Note: the PDK is modified. The flow below ran on IHP SG13G2 with a modified .lib file, in which the cells' delays, pin capacitances and power were randomly rescaled. The results are therefore not those of the original IHP SG13G2. The other PDK files (.lef, .gds, wire RC) are unchanged.

==> config.mk <==
export PLATFORM = ihp-sg13g2
export DESIGN_NAME = call_return_ctrl
export DESIGN_NICKNAME = d
export VERILOG_FILES = /design/src/rtl/call_return_ctrl.sv
export SDC_FILE = /design/constraint.sdc
export NUM_CORES = 1
export LEC_CHECK = 0
export BUFFER_PORTS_ARGS = -buffer_cell sg13g2_buf_1
export CORE_AREA = 18 18 117 120
export DETAILED_ROUTE_END_ITERATION = 8
export DIE_AREA = 0 0 135 138
export GPL_TIMING_DRIVEN = 0
export LIB_FILES = /design/modified/sg13g2_stdcell_typ_1p20V_25C.lib
export PLACE_DENSITY = 0.76
export REMOVE_ABC_BUFFERS = 1
export SYNTH_ARGS = -nofsm -noshare
export SYNTH_HDL_FRONTEND = slang
export SYNTH_SLANG_ARGS = --single-unit
==> constraint.sdc <==
create_clock -name clk -period 0.8 [get_ports clk]
set_input_delay 0 -clock clk [delete_from_list [all_inputs] [get_ports clk]]
set_output_delay 0 -clock clk [all_outputs]
set_load 0.05 [all_outputs]
==> src/rtl/call_return_ctrl.sv <==
// Call/return initiator for the hardware return stack.
// Phases push/pop strobes on the free-running count and loads the PC.
module call_return_ctrl #(
  parameter int DW    = 16,
  parameter int DEPTH = 11
) (
  input  logic          clk,
  input  logic          rst,
  input  logic          call,
  input  logic          ret,
  input  logic [DW-1:0] ret_addr,
  input  logic [DW-1:0] target,
  input  logic [DW-1:0] stack_rdata,
  output logic          push,
  output logic          pop,
  output logic [DW-1:0] stack_wdata,
  output logic [1:0]    count,
  output logic          pc_load,
  output logic [DW-1:0] pc_next,
  output logic          busy,
  output logic [3:0]    depth,
  output logic          overflow,
  output logic          underflow
);

  typedef enum logic [2:0] {
    IDLE,
    CALL_WAIT,
    CALL_LOAD,
    RET_WAIT,
    RET_LOAD
  } state_t;

  localparam logic [3:0] DMAX = 4'(DEPTH);

  state_t        state;
  logic [DW-1:0] tgt;

  // Strobes are masked during reset so nothing commits on a reset edge.
  assign push = !rst && (state == CALL_WAIT) && (count == 2'd1);
  assign pop  = !rst && (state == RET_WAIT)  && (count == 2'd0);

  assign pc_load = !rst &&
    ((state == CALL_LOAD) || (state == RET_LOAD));
  assign busy = (state != IDLE);

  always_comb begin
    pc_next = '0;
    if (state == CALL_LOAD) pc_next = tgt;
    if (state == RET_LOAD)  pc_next = stack_rdata;
  end

  always_ff @(posedge clk) begin
    if (rst) begin
      state       <= IDLE;
      count       <= 2'd0;
      stack_wdata <= '0;
      tgt         <= '0;
      depth       <= 4'd0;
      overflow    <= 1'b0;
      underflow   <= 1'b0;
    end else begin
      count <= count + 2'd1;
      case (state)
        CALL_WAIT: begin
          if (count == 2'd1) begin
            depth <= depth + 4'd1;
            state <= CALL_LOAD;
          end
        end
        RET_WAIT: begin
          if (count == 2'd0) begin
            depth <= depth - 4'd1;
            state <= RET_LOAD;
          end
        end
        default: begin
          // IDLE and the load cycles: a new request may start here.
          state <= IDLE;
          if (call) begin
            if (depth < DMAX) begin
              stack_wdata <= ret_addr;
              tgt         <= target;
              state       <= CALL_WAIT;
            end else begin
              overflow <= 1'b1;
            end
          end else if (ret) begin
            if (depth != 4'd0) begin
              state <= RET_WAIT;
            end else begin
              underflow <= 1'b1;
            end
          end
        end
      endcase
    end
  end

endmodule

==> ihp-sg13g2_excerpts/config.mk <==
# Some lines of ihp-sg13g2/config.mk
# The design's config.mk overrides what is set with ?=.
export DONT_USE_CELLS += \
sg13g2_lgcp_1 \
sg13g2_sighold \
sg13g2_slgcp_1 \
sg13g2_dfrbp_2
export IO_PLACER_V ?= Metal2
export IO_PLACER_H ?= Metal3
export CORE_MARGIN ?= 17.5
export PLACE_DENSITY ?= 0.65
export MIN_ROUTING_LAYER    ?= Metal2
export MAX_ROUTING_LAYER    ?= Metal5
==> ihp-sg13g2_excerpts/tech.lef <==
# Some lines of ihp-sg13g2/lef/sg13g2_tech.lef
LAYER Metal2
  TYPE ROUTING ;
  DIRECTION VERTICAL ;
  PITCH 0.48 ;
  WIDTH 0.20 ;
END Metal2
LAYER Metal3
  TYPE ROUTING ;
  DIRECTION HORIZONTAL ;
  PITCH 0.42 ;
  WIDTH 0.20 ;
END Metal3
LAYER Metal4
  TYPE ROUTING ;
  DIRECTION VERTICAL ;
  PITCH 0.48 ;
  WIDTH 0.20 ;
END Metal4
LAYER Metal5
  TYPE ROUTING ;
  DIRECTION HORIZONTAL ;
  PITCH 0.42 ;
  WIDTH 0.20 ;
END Metal5
# Some lines of ihp-sg13g2/lef/sg13g2_stdcell.lef
SITE CoreSite
  CLASS CORE ;
  SIZE 0.48 BY 3.78 ;
END CoreSite
==> ihp-sg13g2_excerpts/setRC.tcl <==
# Some lines of ihp-sg13g2/setRC.tcl
# kohm/um and pF/um, for estimates until the routed wires are extracted.
set_layer_rc -layer Metal2 -resistance 2.53519E-03 -capacitance 1.69121E-04
set_layer_rc -layer Metal3 -resistance 1.54329E-03 -capacitance 1.82832E-04
set_layer_rc -layer Metal4 -resistance 6.31424E-04 -capacitance 1.66454E-04
set_layer_rc -layer Metal5 -resistance 6.84051E-04 -capacitance 8.57431E-05
set_wire_rc -signal -resistance 2.07259E-03 -capacitance 1.73072E-04
set_wire_rc -clock -resistance 2.48603E-03 -capacitance 1.44812E-04
==> ihp-sg13g2_excerpts/modified/cells.lib <==
/* Modified .lib (not the original IHP SG13G2 values) */
/* An excerpt, not the whole library; the values are the modified ones that the flow read. It holds,
   for a selection of cell families, the type with the most instances after synthesis of the first
   run. Some cells of the worst setup path after layout of the first run are included. Some of that
   path's arcs have their delay table, with only the index points near the path's slews and loads.
   Where several tables fit an arc's edges, the slowest sets its delay; tables that set no delay on
   this path are left out. The other tables are samples, cut to their first index points. Everything
   else is left out. */
/* /design/modified/sg13g2_stdcell_typ_1p20V_25C.lib (modified) */
library (sg13g2_stdcell_typ_1p20V_25C) {
  delay_model : table_lookup;
  capacitive_load_unit (1,pf);
  leakage_power_unit : "1pW";
  time_unit : "1ns";
  voltage_unit : "1V";
  nom_voltage : 1.2;
  power_lut_template (POWER_7x7ds1) {
    variable_1 : input_transition_time;
    variable_2 : total_output_net_capacitance;
  }
  lu_table_template (TIMING_DELAY_7x7ds1) {
    variable_1 : input_net_transition;
    variable_2 : total_output_net_capacitance;
  }
  power_lut_template (passive_POWER_7x1ds1) {
    variable_1 : input_transition_time;
  }
  cell (sg13g2_a21o_1) {
    area : 12.7008;
    pin (X) {
      direction : "output";
      function : "((A1*A2)+B1)";
      max_capacitance : 0.3;
      timing () {
        related_pin : "A1";
        timing_sense : positive_unate;
        timing_type : combinational;
        when : "!B1";
        cell_fall (TIMING_DELAY_7x7ds1) {
          index_1 ("0.0186, 0.0966");
          index_2 ("0.001, 0.0234, 0.039");
          values ( \
            "0.0506172, 0.0856185, 0.105258", \
            "0.0670527, 0.102427, 0.122163" \
          );
        }
      }
    }
    pin (A1) {
      direction : "input";
      capacitance : 0.0025817;
    }
    pin (A2) {
      direction : "input";
      capacitance : 0.00266697;
    }
    pin (B1) {
      direction : "input";
      capacitance : 0.00250005;
    }
  }
  cell (sg13g2_a21oi_2) {
    area : 14.5152;
    cell_leakage_power : 210.63;
    pin (Y) {
      direction : "output";
      function : "!((A1*A2)+B1)";
      max_capacitance : 0.6;
      internal_power () {
        related_pin : "B1";
        rise_power (POWER_7x7ds1) {
          index_1 ("0.0186, 0.0966, 0.174");
          index_2 ("0.001, 0.0468, 0.078");
          values ( \
            "0.00306369, 0.0037685, 0.00371106", \
            "0.00305421, 0.00346364, 0.00342713", \
            "0.00337765, 0.00329476, 0.00339636" \
          );
        }
      }
    }
    pin (A1) {
      direction : "input";
      capacitance : 0.00552239;
    }
    pin (A2) {
      direction : "input";
      capacitance : 0.00577627;
    }
    pin (B1) {
      direction : "input";
      capacitance : 0.0053581;
    }
  }
  cell (sg13g2_a221oi_1) {
    area : 14.5152;
    pin (Y) {
      direction : "output";
      function : "!((A1*A2)+(B1*B2)+C1)";
      max_capacitance : 0.3;
      timing () {
        related_pin : "B2";
        timing_sense : negative_unate;
        timing_type : combinational;
        when : "(A1 * !A2 * B1 * !C1)";
        cell_rise (TIMING_DELAY_7x7ds1) {
          index_1 ("0.0186, 0.0966, 0.174");
          index_2 ("0.001, 0.0234, 0.039");
          values ( \
            "0.0590348, 0.168795, 0.244284", \
            "0.0749469, 0.185675, 0.261347", \
            "0.086619, 0.200388, 0.276152" \
          );
        }
      }
    }
    pin (A1) {
      direction : "input";
      capacitance : 0.00281822;
    }
    pin (A2) {
      direction : "input";
      capacitance : 0.00285235;
    }
    pin (B1) {
      direction : "input";
      capacitance : 0.0027783;
    }
    pin (B2) {
      direction : "input";
      capacitance : 0.00286956;
    }
    pin (C1) {
      direction : "input";
      capacitance : 0.0027131;
    }
  }
  cell (sg13g2_and3_1) {
    area : 12.7008;
    cell_leakage_power : 90.9304;
    pin (X) {
      direction : "output";
      function : "(A*B*C)";
      max_capacitance : 0.3;
      timing () {
        related_pin : "A";
        timing_sense : positive_unate;
        timing_type : combinational;
        cell_rise (TIMING_DELAY_7x7ds1) {
          index_1 ("0.0186, 0.0966, 0.174");
          index_2 ("0.001, 0.0234");
          values ( \
            "0.0584353, 0.10758", \
            "0.079105, 0.128582", \
            "0.0941519, 0.144626" \
          );
        }
      }
    }
    pin (A) {
      direction : "input";
      capacitance : 0.00314429;
    }
    pin (B) {
      direction : "input";
      capacitance : 0.00311787;
    }
    pin (C) {
      direction : "input";
      capacitance : 0.00312788;
    }
  }
  cell (sg13g2_buf_1) {
    area : 7.2576;
    cell_leakage_power : 125.761;
    pin (X) {
      direction : "output";
      function : "A";
      max_capacitance : 0.3;
    }
    pin (A) {
      direction : "input";
      capacitance : 0.00237656;
    }
  }
  cell (sg13g2_buf_16) {
    area : 45.36;
    pin (X) {
      direction : "output";
      function : "A";
      max_capacitance : 4.8;
      timing () {
        related_pin : "A";
        timing_sense : positive_unate;
        timing_type : combinational;
        cell_rise (TIMING_DELAY_7x7ds1) {
          index_1 ("0.0186, 0.0966, 0.174");
          index_2 ("0.001, 0.3744, 0.624");
          values ( \
            "0.0458951, 0.106552, 0.142682", \
            "0.0767602, 0.138396, 0.17445", \
            "0.0967813, 0.160071, 0.195964" \
          );
        }
      }
    }
    pin (A) {
      direction : "input";
      capacitance : 0.0179024;
    }
  }
  cell (sg13g2_buf_8) {
    area : 23.5872;
    pin (X) {
      direction : "output";
      function : "A";
      max_capacitance : 2.4;
      timing () {
        related_pin : "A";
        timing_sense : positive_unate;
        timing_type : combinational;
        cell_rise (TIMING_DELAY_7x7ds1) {
          index_1 ("0.0186, 0.0966, 0.174");
          index_2 ("0.001, 0.1872");
          values ( \
            "0.0458137, 0.105543", \
            "0.0768164, 0.13751", \
            "0.0969863, 0.15929" \
          );
        }
      }
    }
    pin (A) {
      direction : "input";
      capacitance : 0.00899407;
    }
  }
  cell (sg13g2_dfrbpq_1) {
    area : 48.9888;
    cell_leakage_power : 495.201;
    pin (Q) {
      direction : "output";
      function : "IQ";
      max_capacitance : 0.3;
    }
    pin (CLK) {
      direction : "input";
      capacitance : 0.00296356;
      internal_power () {
        rise_power (passive_POWER_7x1ds1) {
          index_1 ("0.0186, 0.0966, 0.174");
          values ( \
            "0.0121515, 0.0117266, 0.0117556" \
          );
        }
      }
    }
    pin (D) {
      direction : "input";
      capacitance : 0.00151899;
    }
    pin (RESET_B) {
      direction : "input";
      capacitance : 0.00544273;
    }
    ff (IQ,IQN) {
      clear : "RESET_B'";
      clocked_on : "CLK";
      next_state : "D";
    }
  }
  cell (sg13g2_dfrbpq_2) {
    area : 50.8032;
    pin (Q) {
      direction : "output";
      function : "IQ";
      max_capacitance : 0.6;
      timing () {
        related_pin : "CLK";
        timing_sense : non_unate;
        timing_type : rising_edge;
        cell_fall (TIMING_DELAY_7x7ds1) {
          index_1 ("0.0186, 0.0966");
          index_2 ("0.001, 0.0468");
          values ( \
            "0.113421, 0.155835", \
            "0.138974, 0.181338" \
          );
        }
      }
    }
    pin (CLK) {
      direction : "input";
      capacitance : 0.00297359;
    }
    pin (D) {
      direction : "input";
      capacitance : 0.00152291;
    }
    pin (RESET_B) {
      direction : "input";
      capacitance : 0.00548987;
    }
    ff (IQ,IQN) {
      clear : "RESET_B'";
      clocked_on : "CLK";
      next_state : "D";
    }
  }
  cell (sg13g2_inv_1) {
    area : 5.4432;
    cell_leakage_power : 37.1719;
    pin (Y) {
      direction : "output";
      function : "!(A)";
      max_capacitance : 0.3;
      timing () {
        related_pin : "A";
        timing_sense : negative_unate;
        timing_type : combinational;
        cell_rise (TIMING_DELAY_7x7ds1) {
          index_1 ("0.0186, 0.0966");
          index_2 ("0.001, 0.0234");
          values ( \
            "0.0111049, 0.0458443", \
            "0.02151, 0.0687847" \
          );
        }
      }
    }
    pin (A) {
      direction : "input";
      capacitance : 0.00295347;
    }
  }
  cell (sg13g2_mux2_1) {
    area : 18.144;
    cell_leakage_power : 261.119;
    pin (X) {
      direction : "output";
      function : "(!S*A0)+(S*A1)";
      max_capacitance : 0.3;
      timing () {
        related_pin : "A0";
        timing_sense : positive_unate;
        timing_type : combinational;
        cell_rise (TIMING_DELAY_7x7ds1) {
          index_1 ("0.0186, 0.0966");
          index_2 ("0.001, 0.0234");
          values ( \
            "0.0528785, 0.100146", \
            "0.0766482, 0.124138" \
          );
        }
      }
    }
    pin (A0) {
      direction : "input";
      capacitance : 0.00289177;
    }
    pin (A1) {
      direction : "input";
      capacitance : 0.00299999;
    }
    pin (S) {
      direction : "input";
      capacitance : 0.00525232;
    }
  }
  cell (sg13g2_nand2b_1) {
    area : 9.072;
    cell_leakage_power : 132.477;
    pin (Y) {
      direction : "output";
      function : "!(!A_N*B)";
      max_capacitance : 0.3;
      timing () {
        related_pin : "A_N";
        timing_sense : positive_unate;
        timing_type : combinational;
        cell_rise (TIMING_DELAY_7x7ds1) {
          index_1 ("0.0186, 0.0966");
          index_2 ("0.001, 0.0234");
          values ( \
            "0.0385465, 0.0869966", \
            "0.0632264, 0.112099" \
          );
        }
      }
      internal_power () {
        related_pin : "B";
        rise_power (POWER_7x7ds1) {
          index_1 ("0.0186, 0.0966, 0.174");
          index_2 ("0.001, 0.0234");
          values ( \
            "0.00193523, 0.00208026", \
            "0.00179819, 0.00195532", \
            "0.0019217, 0.00189817" \
          );
        }
      }
    }
    pin (A_N) {
      direction : "input";
      capacitance : 0.00208523;
    }
    pin (B) {
      direction : "input";
      capacitance : 0.00281359;
    }
  }
  cell (sg13g2_nor2_1) {
    area : 7.2576;
    cell_leakage_power : 85.4112;
    pin (Y) {
      direction : "output";
      function : "!(A+B)";
      max_capacitance : 0.3;
      timing () {
        related_pin : "A";
        timing_sense : negative_unate;
        timing_type : combinational;
        cell_rise (TIMING_DELAY_7x7ds1) {
          index_1 ("0.0186, 0.0966, 0.174");
          index_2 ("0.001, 0.0234, 0.039");
          values ( \
            "0.029783, 0.122771, 0.186514", \
            "0.0465835, 0.144868, 0.208826", \
            "0.0557123, 0.164149, 0.228922" \
          );
        }
      }
    }
    pin (A) {
      direction : "input";
      capacitance : 0.00319271;
    }
    pin (B) {
      direction : "input";
      capacitance : 0.00306501;
    }
  }
  cell (sg13g2_o21ai_1) {
    area : 9.072;
    cell_leakage_power : 130.439;
    pin (Y) {
      direction : "output";
      function : "!((A1+A2)*B1)";
      max_capacitance : 0.3;
      timing () {
        related_pin : "A1";
        timing_sense : negative_unate;
        timing_type : combinational;
        cell_rise (TIMING_DELAY_7x7ds1) {
          index_1 ("0.0186, 0.0966");
          index_2 ("0.001, 0.0234");
          values ( \
            "0.0360944, 0.120759", \
            "0.0514881, 0.138257" \
          );
        }
      }
    }
    pin (A1) {
      direction : "input";
      capacitance : 0.00394471;
    }
    pin (A2) {
      direction : "input";
      capacitance : 0.0039085;
    }
    pin (B1) {
      direction : "input";
      capacitance : 0.00375527;
    }
  }
  cell (sg13g2_or4_2) {
    area : 16.3296;
    cell_leakage_power : 134.367;
    pin (X) {
      direction : "output";
      function : "(A+B+C+D)";
      max_capacitance : 0.6;
      timing () {
        related_pin : "A";
        timing_sense : positive_unate;
        timing_type : combinational;
        cell_rise (TIMING_DELAY_7x7ds1) {
          index_1 ("0.0186, 0.0966, 0.174");
          index_2 ("0.001, 0.0468");
          values ( \
            "0.0528461, 0.104269", \
            "0.0837073, 0.1353", \
            "0.106173, 0.158991" \
          );
        }
      }
    }
    pin (A) {
      direction : "input";
      capacitance : 0.00297879;
    }
    pin (B) {
      direction : "input";
      capacitance : 0.00289435;
    }
    pin (C) {
      direction : "input";
      capacitance : 0.00285766;
    }
    pin (D) {
      direction : "input";
      capacitance : 0.00275855;
    }
  }
  cell (sg13g2_tiehi) {
    area : 7.2576;
    cell_leakage_power : 51.0982;
    pin (L_HI) {
      direction : "output";
      function : "1";
    }
  }
  cell (sg13g2_xor2_1) {
    area : 14.5152;
    cell_leakage_power : 116.435;
    pin (X) {
      direction : "output";
      function : "(A^B)";
      max_capacitance : 0.3;
      timing () {
        related_pin : "A";
        timing_sense : non_unate;
        timing_type : combinational;
        cell_rise (TIMING_DELAY_7x7ds1) {
          index_1 ("0.0186, 0.0966");
          index_2 ("0.001, 0.0234, 0.039");
          values ( \
            "0.0346485, 0.112494, 0.165809", \
            "0.0515304, 0.132023, 0.185512" \
          );
        }
      }
    }
    pin (A) {
      direction : "input";
      capacitance : 0.00637725;
    }
    pin (B) {
      direction : "input";
      capacitance : 0.00570053;
    }
  }
}
The following results are with the modified .lib, not the original.
### Cells and area after synthesis of the first run, for the excerpt's cell types

Cells by type
* dfrbpq_1: count 43, area 2106.5 um^2
* nand2b_1: count 37, area 335.7 um^2
* a21oi_2: count 29, area 420.9 um^2
* inv_1: count 19, area 103.4 um^2
* buf_1: count 9, area 65.3 um^2
* nor2_1: count 8, area 58.1 um^2
* buf_16: count 5, area 226.8 um^2
* xor2_1: count 3, area 43.5 um^2
* buf_8: count 2, area 47.2 um^2
* mux2_1: count 2, area 36.3 um^2
* a221oi_1: count 2, area 29.0 um^2
* a21o_1: count 2, area 25.4 um^2
* or4_2: count 1, area 16.3 um^2
* and3_1: count 1, area 12.7 um^2
* o21ai_1: count 1, area 9.1 um^2
* tiehi: count 1, area 7.3 um^2
* other types (16): count 79, area 830.4 um^2
* total: count 244, area 4373.9 um^2

### Slew, load and delay along the final worst setup path of the first run

Extracted parasitics: loads include the wires, and delays are computed at the effective capacitance, not at the whole load.

* path kind: register to register
* clock arrival at the launching flip-flop: 0.1837 ns

Arc by arc
* dfrbpq_2: timing arc CLK->Q, edges rise->fall, wire delay to the input 0.0000 ns, input transition 0.0395 ns, output load 0.0127 pF, arc delay 0.1311 ns, arrival at the output 0.3148 ns
* buf_8: timing arc A->X, edges fall->fall, wire delay to the input 0.0001 ns, input transition 0.0223 ns, output load 0.0347 pF, arc delay 0.0627 ns, arrival at the output 0.3776 ns
* a21o_1: timing arc A1->X, edges fall->fall, wire delay to the input 0.0003 ns, input transition 0.0227 ns, output load 0.0113 pF, arc delay 0.0675 ns, arrival at the output 0.4454 ns
* a221oi_1: timing arc B2->Y, edges fall->rise, wire delay to the input 0.0001 ns, input transition 0.0280 ns, output load 0.0083 pF, arc delay 0.0966 ns, arrival at the output 0.5422 ns
* buf_4: timing arc A->X, edges rise->rise, wire delay to the input 0.0001 ns, input transition 0.0916 ns, output load 0.0460 pF, arc delay 0.1204 ns, arrival at the output 0.6626 ns
* buf_8: timing arc A->X, edges rise->rise, wire delay to the input 0.0009 ns, input transition 0.0510 ns, output load 0.0381 pF, arc delay 0.0705 ns, arrival at the output 0.7340 ns
* buf_16: timing arc A->X, edges rise->rise, wire delay to the input 0.0005 ns, input transition 0.0267 ns, output load 0.0509 pF, arc delay 0.0570 ns, arrival at the output 0.7916 ns
* buf_16: timing arc A->X, edges rise->rise, wire delay to the input 0.0004 ns, input transition 0.0215 ns, output load 0.0428 pF, arc delay 0.0536 ns, arrival at the output 0.8457 ns
* nand2b_1: timing arc A_N->Y, edges rise->rise, wire delay to the input 0.0004 ns, input transition 0.0199 ns, output load 0.0077 pF, arc delay 0.0533 ns, arrival at the output 0.8994 ns
* a21oi_2: timing arc A1->Y, edges rise->fall, wire delay to the input 0.0001 ns, input transition 0.0340 ns, output load 0.0031 pF, arc delay 0.0254 ns, arrival at the output 0.9249 ns

* arrival: 0.9249 ns
* data required time: 0.9047 ns
* setup slack: -0.0202 ns

The following results are with the modified .lib, not the original.
==> qor.csv, run 1 <==
stage,metric,value,unit
sta,setup_slack,-20.2,ps
sta,relSlewSlack,91.7,%
critical_path,crit_fanout,8,
floorplan,die_area,18600,um^2
critical_path,required,900,ps
sta,drv_fanout,0,
power_and_ir_drop,p_sw_share,18.9,%
critical_path,cp.arrival,920,ps
critical_path,end_kind,flop,
logic_synthesis,synth_top_area_share,48.2,%
clocking,clk_pin_slew,40,ps
clocking,cts.sinks,43,
logic_synthesis,ys_ff_latch,43,
finish,fillCellCount,452,
finish,syn_to_final_growth,52.0,%
drt,drcViolationCount,0,
placement,placedCellCount,389,
power_and_ir_drop,seqPwrFrac,63.2,%
floorplan,die_height,138,um
critical_path,startpoint,depth[1],
sta,worstMarginPinSlew,207,ps
logic_synthesis,ys_types,32,
logic_synthesis,synthTopCellsByArea,"dfrbpq_1, a21oi_2, nand2b_1",
power_and_ir_drop,intPower,4.38,mW
clocking,root_buffer,buf_4,
logic_synthesis,synth.cell_area,4370,um^2
critical_path,worstSetupPathType,reg -> reg,
drt,wl_per_cell,23.3,um
placement,post-dp-hpwl,7.36,mm
sta,finalSetupViolCount,12,
power_and_ir_drop,ir_worst_vdd,0.00705,V
finish,final-instance-count-excl-fill,457,
finish,finalNetCount,506,
clocking,cts_tree,done,
drt,vias,2291,
clocking,insertion_delay,180,ps
logic_synthesis,yosysWarnings,1,
sta,finalCriticalPeriod,820,ps
global_route,antenna_found_initial,0,
global_route,grt_overflow_total,0,
drt,dr_wl_metal4,422,um
finish,diodes,0,
logic_synthesis,synth_top_area_cell,dfrbpq_1,
status,violations,negative setup slack,
drt,routed_wl,10.6,mm
global_route,grtUsageTotal,7.65,%
status,status,finished with violations,
sta,clock_skew,3.42,ps
power_and_ir_drop,p_switching,1.02,mW
sta,hold_ws,120,ps
placement,place_ws,-361,ps
sta,finalMaxSlewViolations,0,
sta,hold_viol,0,
clocking,cts-buffers-inserted,9,
floorplan,ios,96,
global_route,grt_pass1_wl,15.9,mm
critical_path,r2r-end,tgt[12],
placement,gp_congestion,0.503,
critical_path,timing.rr.start,depth[1],
clocking,h-tree-depth,3,
logic_synthesis,yosysSeqAreaShare,48.2,%
floorplan,die_w,135,um
global_route,grt_pass1_vias,2392,
logic_synthesis,synthCells,244,
power_and_ir_drop,powerDensity,813,nW/um^2
drt,drt_pass1_iterations,4,
finish,drive_gt1_share,25.8,%
placement,portBuffers,95,
sta,fin_crit_sh,103,%
critical_path,critPathCapture,tgt[12],
clocking,clock_path_buffers,2,
drt,metal3_length,3.82,mm
floorplan,rows,26,
critical_path,startpoint_type,flop,
drt,vias_per_cell,5.01,
worst_hold_path,hp-class,in -> reg,
power_and_ir_drop,p_leak,235,nW
power_and_ir_drop,pwr-share-comb,18.0,%
logic_synthesis,avgSynthCellArea,17.9,um^2
drt,drtIter0Drc,133,
floorplan,core,9670,um^2
sta,rsz0062_at_grt,yes,
floorplan,tap-cell-count,0,
power_and_ir_drop,p_clk_share,18.8,%
sta,fmax,1220,MHz
floorplan,start_util,45.2,%
drt,ant_nets,0,
critical_path,regToRegSetupSlack,-20,ps
job,drv_cap,0,
critical_path,r2r_cells,9,
drt,wl_metal2,6.39,mm
drt,top_layer,Metal4,
global_route,grt_max_degree,9,
[metal layers]
| metal | vias to the layer above | global-route usage, % |
|---|---|---|
| Metal5 | - | 0 |
| Metal4 | 0 | 0 |
| Metal3 | 57 | 10.2 |
| Metal2 | 999 | 21.6 |
| Metal1 | 1235 | - |
[through the flow]
stage | utilization, % | power (mW) | area [um^2] | TNS [ps]
2_1_floorplan | - | 3.86 | 4330 | -34070
3_3_place_gp | 51.9 | 4.07 | 5020 | -51900
3_5_place_dp | 53.8 | 4.05 | 5200 | -7110
4_1_cts | 65.0 | 5.30 | 6280 | -179
5_1_grt | 68.7 | 5.60 | 6650 | -594
6_report | 68.7 | 5.40 | 6650 | -132
[how the worst min path moves through the flow]
stage / startpoint / end / cells past startpoint
after CTS: rst / stack_wdata[0] / 3
after detailed placement: ret_addr[9] / stack_wdata[9] / 3
after global placement: ret_addr[8] / stack_wdata[8] / 3
after floorplan: rst / stack_wdata[0] / 1
after global routing: rst / stack_wdata[13] / 3
final: rst / stack_wdata[13] / 3
[synthesized netlist by cell type]
library cell and number:
o21ai_1 1, nand3b_1 2, and3_1 1, nand2_2 29, nand2_1 5, xor2_1 3, buf_16 5, nand4_1 2
nor3_2 1, or3_2 1, inv_1 19, dfrbpq_1 43, nor2_1 8, a221oi_1 2, or4_1 1, nor2b_1 3
tiehi 1, buf_8 2, a21oi_1 10, nor4_1 4, nand2b_1 37, or4_2 1, mux2_1 2, buf_1 9
nor2_2 1, and2_1 1, nand3_1 1, a21oi_2 29, a21o_1 2, or3_1 1, a22oi_1 16, buf_2 1
[power by group through the flow]
stage               combinational, mW  clock (mW)  sequential [mW]
finish                          0.972        1.02             3.42
global placement                0.630           0             3.44
floorplan                       0.317           0             3.54
global route                     1.04        1.14             3.42
detailed placement              0.609           0             3.44
CTS                             0.838        1.05             3.41
[flip-flops by register name, indices dropped and copies added (netlist names)]
register and cells:
tgt 16, count 2, overflow 1, underflow 1, stack_wdata 16, depth 4
state 3
[cell type report]
class / instances / area (um^2) / area share (%)
tie cells: 43 / 312 / 4.69
repair buffers: 174 / 2140 / 32.1
flip-flops and latches: 43 / 2120 / 31.8
clock inverters: 5 / 27.2 / 0.409
multi-input cells: 164 / 1820 / 27.4
inverters: 19 / 103 / 1.56
clock buffers: 9 / 131 / 1.97
[kinds of logic (layout without fill, tap and decap cells)]
| group | after synthesis | after routing | synth area share [%] |
|---|---|---|---|
| other cells | 1 | 43 | 0.166 |
| compound gates | 60 | 60 | 17.1 |
| simple gates | 99 | 99 | 22.4 |
| mux | 2 | 2 | 0.830 |
| buf+inv | 36 | 207 | 10.3 |
| xor+xnor | 3 | 3 | 0.996 |
| flops | 43 | 43 | 48.2 |
[critical path: stages (launching register included)]
cell and delay (ps):
dfrbpq_2 130, buf_8 60, a21o_1 70, a221oi_1 100, buf_4 120, buf_8 70
buf_16 60, buf_16 50, nand2b_1 50, a21oi_2 30
[timing repair]
item,CTS,global route
gates cloned,0,0
pin swaps,8,12
setup buffers,4,16
endpoints found under the setup margin,49,45
resized for setup,71,26
endpoints found under the hold margin,35,0
hold buffers,35,0
[placed cells by master, fill, tap and decap left out, drive strengths merged, types with 3 or more instances in the layout]
| cell type | netlist | layout |
|---|---|---|
| buf | 17 | 148 |
| tiehi | 1 | 43 |
| dfrbpq | 43 | 43 |
| a21oi | 39 | 39 |
| nand2b | 37 | 37 |
| dlygate4sd3 | 0 | 35 |
| nand2 | 34 | 34 |
| inv | 19 | 24 |
| a22oi | 16 | 16 |
| nor2 | 9 | 9 |
| nor4 | 4 | 4 |
| nor2b | 3 | 3 |
| xor2 | 3 | 3 |
(Power assumes the default switching activity.)
==> run 2: changes to the inputs <==
--- a/config.mk
+++ b/config.mk
@@ -6,12 +6,14 @@
 export NUM_CORES = 1
 export LEC_CHECK = 0
 export BUFFER_PORTS_ARGS = -buffer_cell sg13g2_buf_1
-export CORE_AREA = 18 18 117 120
+export CELL_PAD_IN_SITES_DETAIL_PLACEMENT = 1
+export CELL_PAD_IN_SITES_GLOBAL_PLACEMENT = 1
+export CORE_AREA = 18 18 130 133
 export DETAILED_ROUTE_END_ITERATION = 8
-export DIE_AREA = 0 0 135 138
+export DIE_AREA = 0 0 148 151
 export GPL_TIMING_DRIVEN = 0
 export LIB_FILES = /design/modified/sg13g2_stdcell_typ_1p20V_25C.lib
-export PLACE_DENSITY = 0.76
+export PLACE_DENSITY_LB_ADDON = 0.1
 export REMOVE_ABC_BUFFERS = 1
 export SYNTH_ARGS = -nofsm -noshare
 export SYNTH_HDL_FRONTEND = slang
The following results are with the modified .lib, not the original.
==> run 2 against run 1 <==
  * The run now ends clean
  * Global-route usage shrank 1.0 points
  * Register-to-register slack gained 70 ps
  * Maximum frequency grew 8.8%
  * Wire length shrank 0.89%
  * Core utilization shrank 17 points
  * Worst setup slack gained 66 ps
  * Power shrank 0.76%
  * First-iteration DRC count shrank 18%
  * Highest routed layer is now Metal5
  * Worst hold slack lost 58 ps
  * Clock skew grew 1.0 ps
==> qor.csv, run 2 (same netlist as run 1, synthesis figures left out) <==
stage,metric,value,unit
drt,vias_per_cell,4.83,
clocking,clk_pin_slew,40,ps
critical_path,path_buf_inv,4,
floorplan,core,12600,um^2
finish,final_common_cell,buf_1,
sta,fmax,1330,MHz
critical_path,critPathTopFamily,buffers and inverters,
sta,drv_fanout,0,
drt,wl_per_cell,23.1,um
placement,place_ws,-231,ps
critical_path,regToRegSetupSlack,50,ps
clocking,insertion_delay,190,ps
power_and_ir_drop,powerDensity,821,nW/um^2
floorplan,die_height,151,um
sta,clock_skew,4.46,ps
floorplan,rows,30,
global_route,antenna_found_initial,0,
floorplan,die_area,22300,um^2
finish,drive_gt1_share,25.8,%
global_route,grt_overflow_total,0,
power_and_ir_drop,p_leak,356,nW
worst_hold_path,hp-class,in -> reg,
sta,hold_ws,61.4,ps
floorplan,tap-cell-count,0,
finish,utilization,51.8,%
drt,drcViolationCount,0,
floorplan,ios,96,
finish,syn_to_final_growth,49.4,%
critical_path,required,910,ps
sta,setup_slack,46.2,ps
critical_path,end_kind,flop,
global_route,grt_pass1_wl,16.5,mm
global_route,grt_pass1_vias,2528,
critical_path,cp.arrival,860,ps
critical_path,worstSetupPathType,reg -> reg,
drt,ant_nets,0,
clocking,cts_tree,done,
floorplan,start_util,34.6,%
drt,routed_wl,10.5,mm
global_route,grt_max_degree,9,
status,status,"complete, no violations",
clocking,cts-buffers-inserted,9,
drt,drt_pass1_iterations,4,
finish,final-instance-count-excl-fill,457,
finish,reg_top3,"stack_wdata (16), tgt (16), depth (4)",
sta,relSlewSlack,91.3,%
critical_path,cp_cell_sequence,buf_8 > a21o_1 > a221oi_1 > buf_2 > buf_8 > buf_16 > nand2b_1 > a21oi_2,
clocking,clock_path_buffers,2,
sta,worstMarginPinSlew,218,ps
power_and_ir_drop,ir_worst_vdd,0.00837,V
finish,layout_common_cells,"buf_1, tiehi, dfrbpq_1, nand2b_1, dlygate4sd3_1",
finish,finalNetCount,506,
critical_path,crit_fanout,7,
sta,fin_crit_sh,94.2,%
placement,post-dp-hpwl,7.71,mm
placement,gp_congestion,0.530,
critical_path,startpoint_type,flop,
critical_path,crit_top_cell,buf_8,
placement,placedCellCount,387,
job,drv_cap,0,
critical_path,cpPeakStageDelay,130,ps
critical_path,slowest_stage,dfrbpq_2,
clocking,root_buffer,buf_4,
drt,vias,2209,
global_route,grtUsageTotal,6.64,%
sta,finalCriticalPeriod,754,ps
sta,hold_viol,0,
clocking,h-tree-depth,3,
finish,diodes,0,
floorplan,die_w,148,um
sta,finalSetupViolCount,0,
sta,finalMaxSlewViolations,0,
sta,rsz0062_at_grt,yes,
placement,portBuffers,95,
sta,fin_tns_setup,0,ps
clocking,cts.sinks,43,
drt,drtIter0Drc,109,
[run 2: cell count changes in the layout (fill, tap and decap cells not counted), sizes merged]
cell / delta
buf: +1
dlygate4sd3: -1
[run 2: worst register-to-register path, stage by stage, from the launching register on]
cell,delay (ps)
dfrbpq_2,130
buf_8,60
a21o_1,60
a221oi_1,90
buf_2,100
buf_8,80
buf_16,60
nand2b_1,50
a21oi_2,30
[run 2: cell type report]
cell class / instances / area (um^2)
clock inverter: 5 / 27.2
timing repair buffer: 174 / 2030
clock buffer: 9 / 131
multi-input combinational: 164 / 1820
fill: 881 / 6090
inverter: 19 / 103
tie: 43 / 312
sequential: 43 / 2120
[run 2: what timing repair did]
action                                  4_1_cts  5_1_grt
endpoints found under the setup margin       50       52
gates cloned                                  0        0
setup buffers                                 9       14
resized for setup                            67       25
hold buffers                                 34        0
pin swaps                                     3        5
endpoints found under the hold margin        35        0
[run 2: report_power, final]
part | total, mW | internal, mW | switching, mW
clock | 1.04 | 0.494 | 0.545
sequential | 3.41 | 3.36 | 0.0498
combinational | 0.911 | 0.475 | 0.436
[run 2: metrics by stage]
stage | power (mW) | cell area [um^2]
after floorplan | 3.86 | 4330
after global placement | 4.09 | 5020
after detailed placement | 4.06 | 5190
after CTS | 5.31 | 6240
after global routing | 5.56 | 6540
final | 5.36 | 6540
[run 2: layer usage]
| metal | up-vias | track usage (%) | part of all wire, % | wire length [um] |
|---|---|---|---|---|
| Metal1 | 1238 | - | - | - |
| Metal2 | 957 | 17.7 | 58 | 6100 |
| Metal4 | 2 | 0.0853 | 0.59 | 62 |
| Metal5 | - | 0 | 0.057 | 6 |
| Metal3 | 12 | 9.83 | 41 | 4370 |
[run 2: path summary, 6_finish.rpt]
path | from | to | depth (start not counted)
max | depth[1] | stack_wdata[11] | 8
min | rst | stack_wdata[5] | 3
max reg2reg | depth[1] | stack_wdata[11] | 8
min reg2reg | overflow | overflow | 2
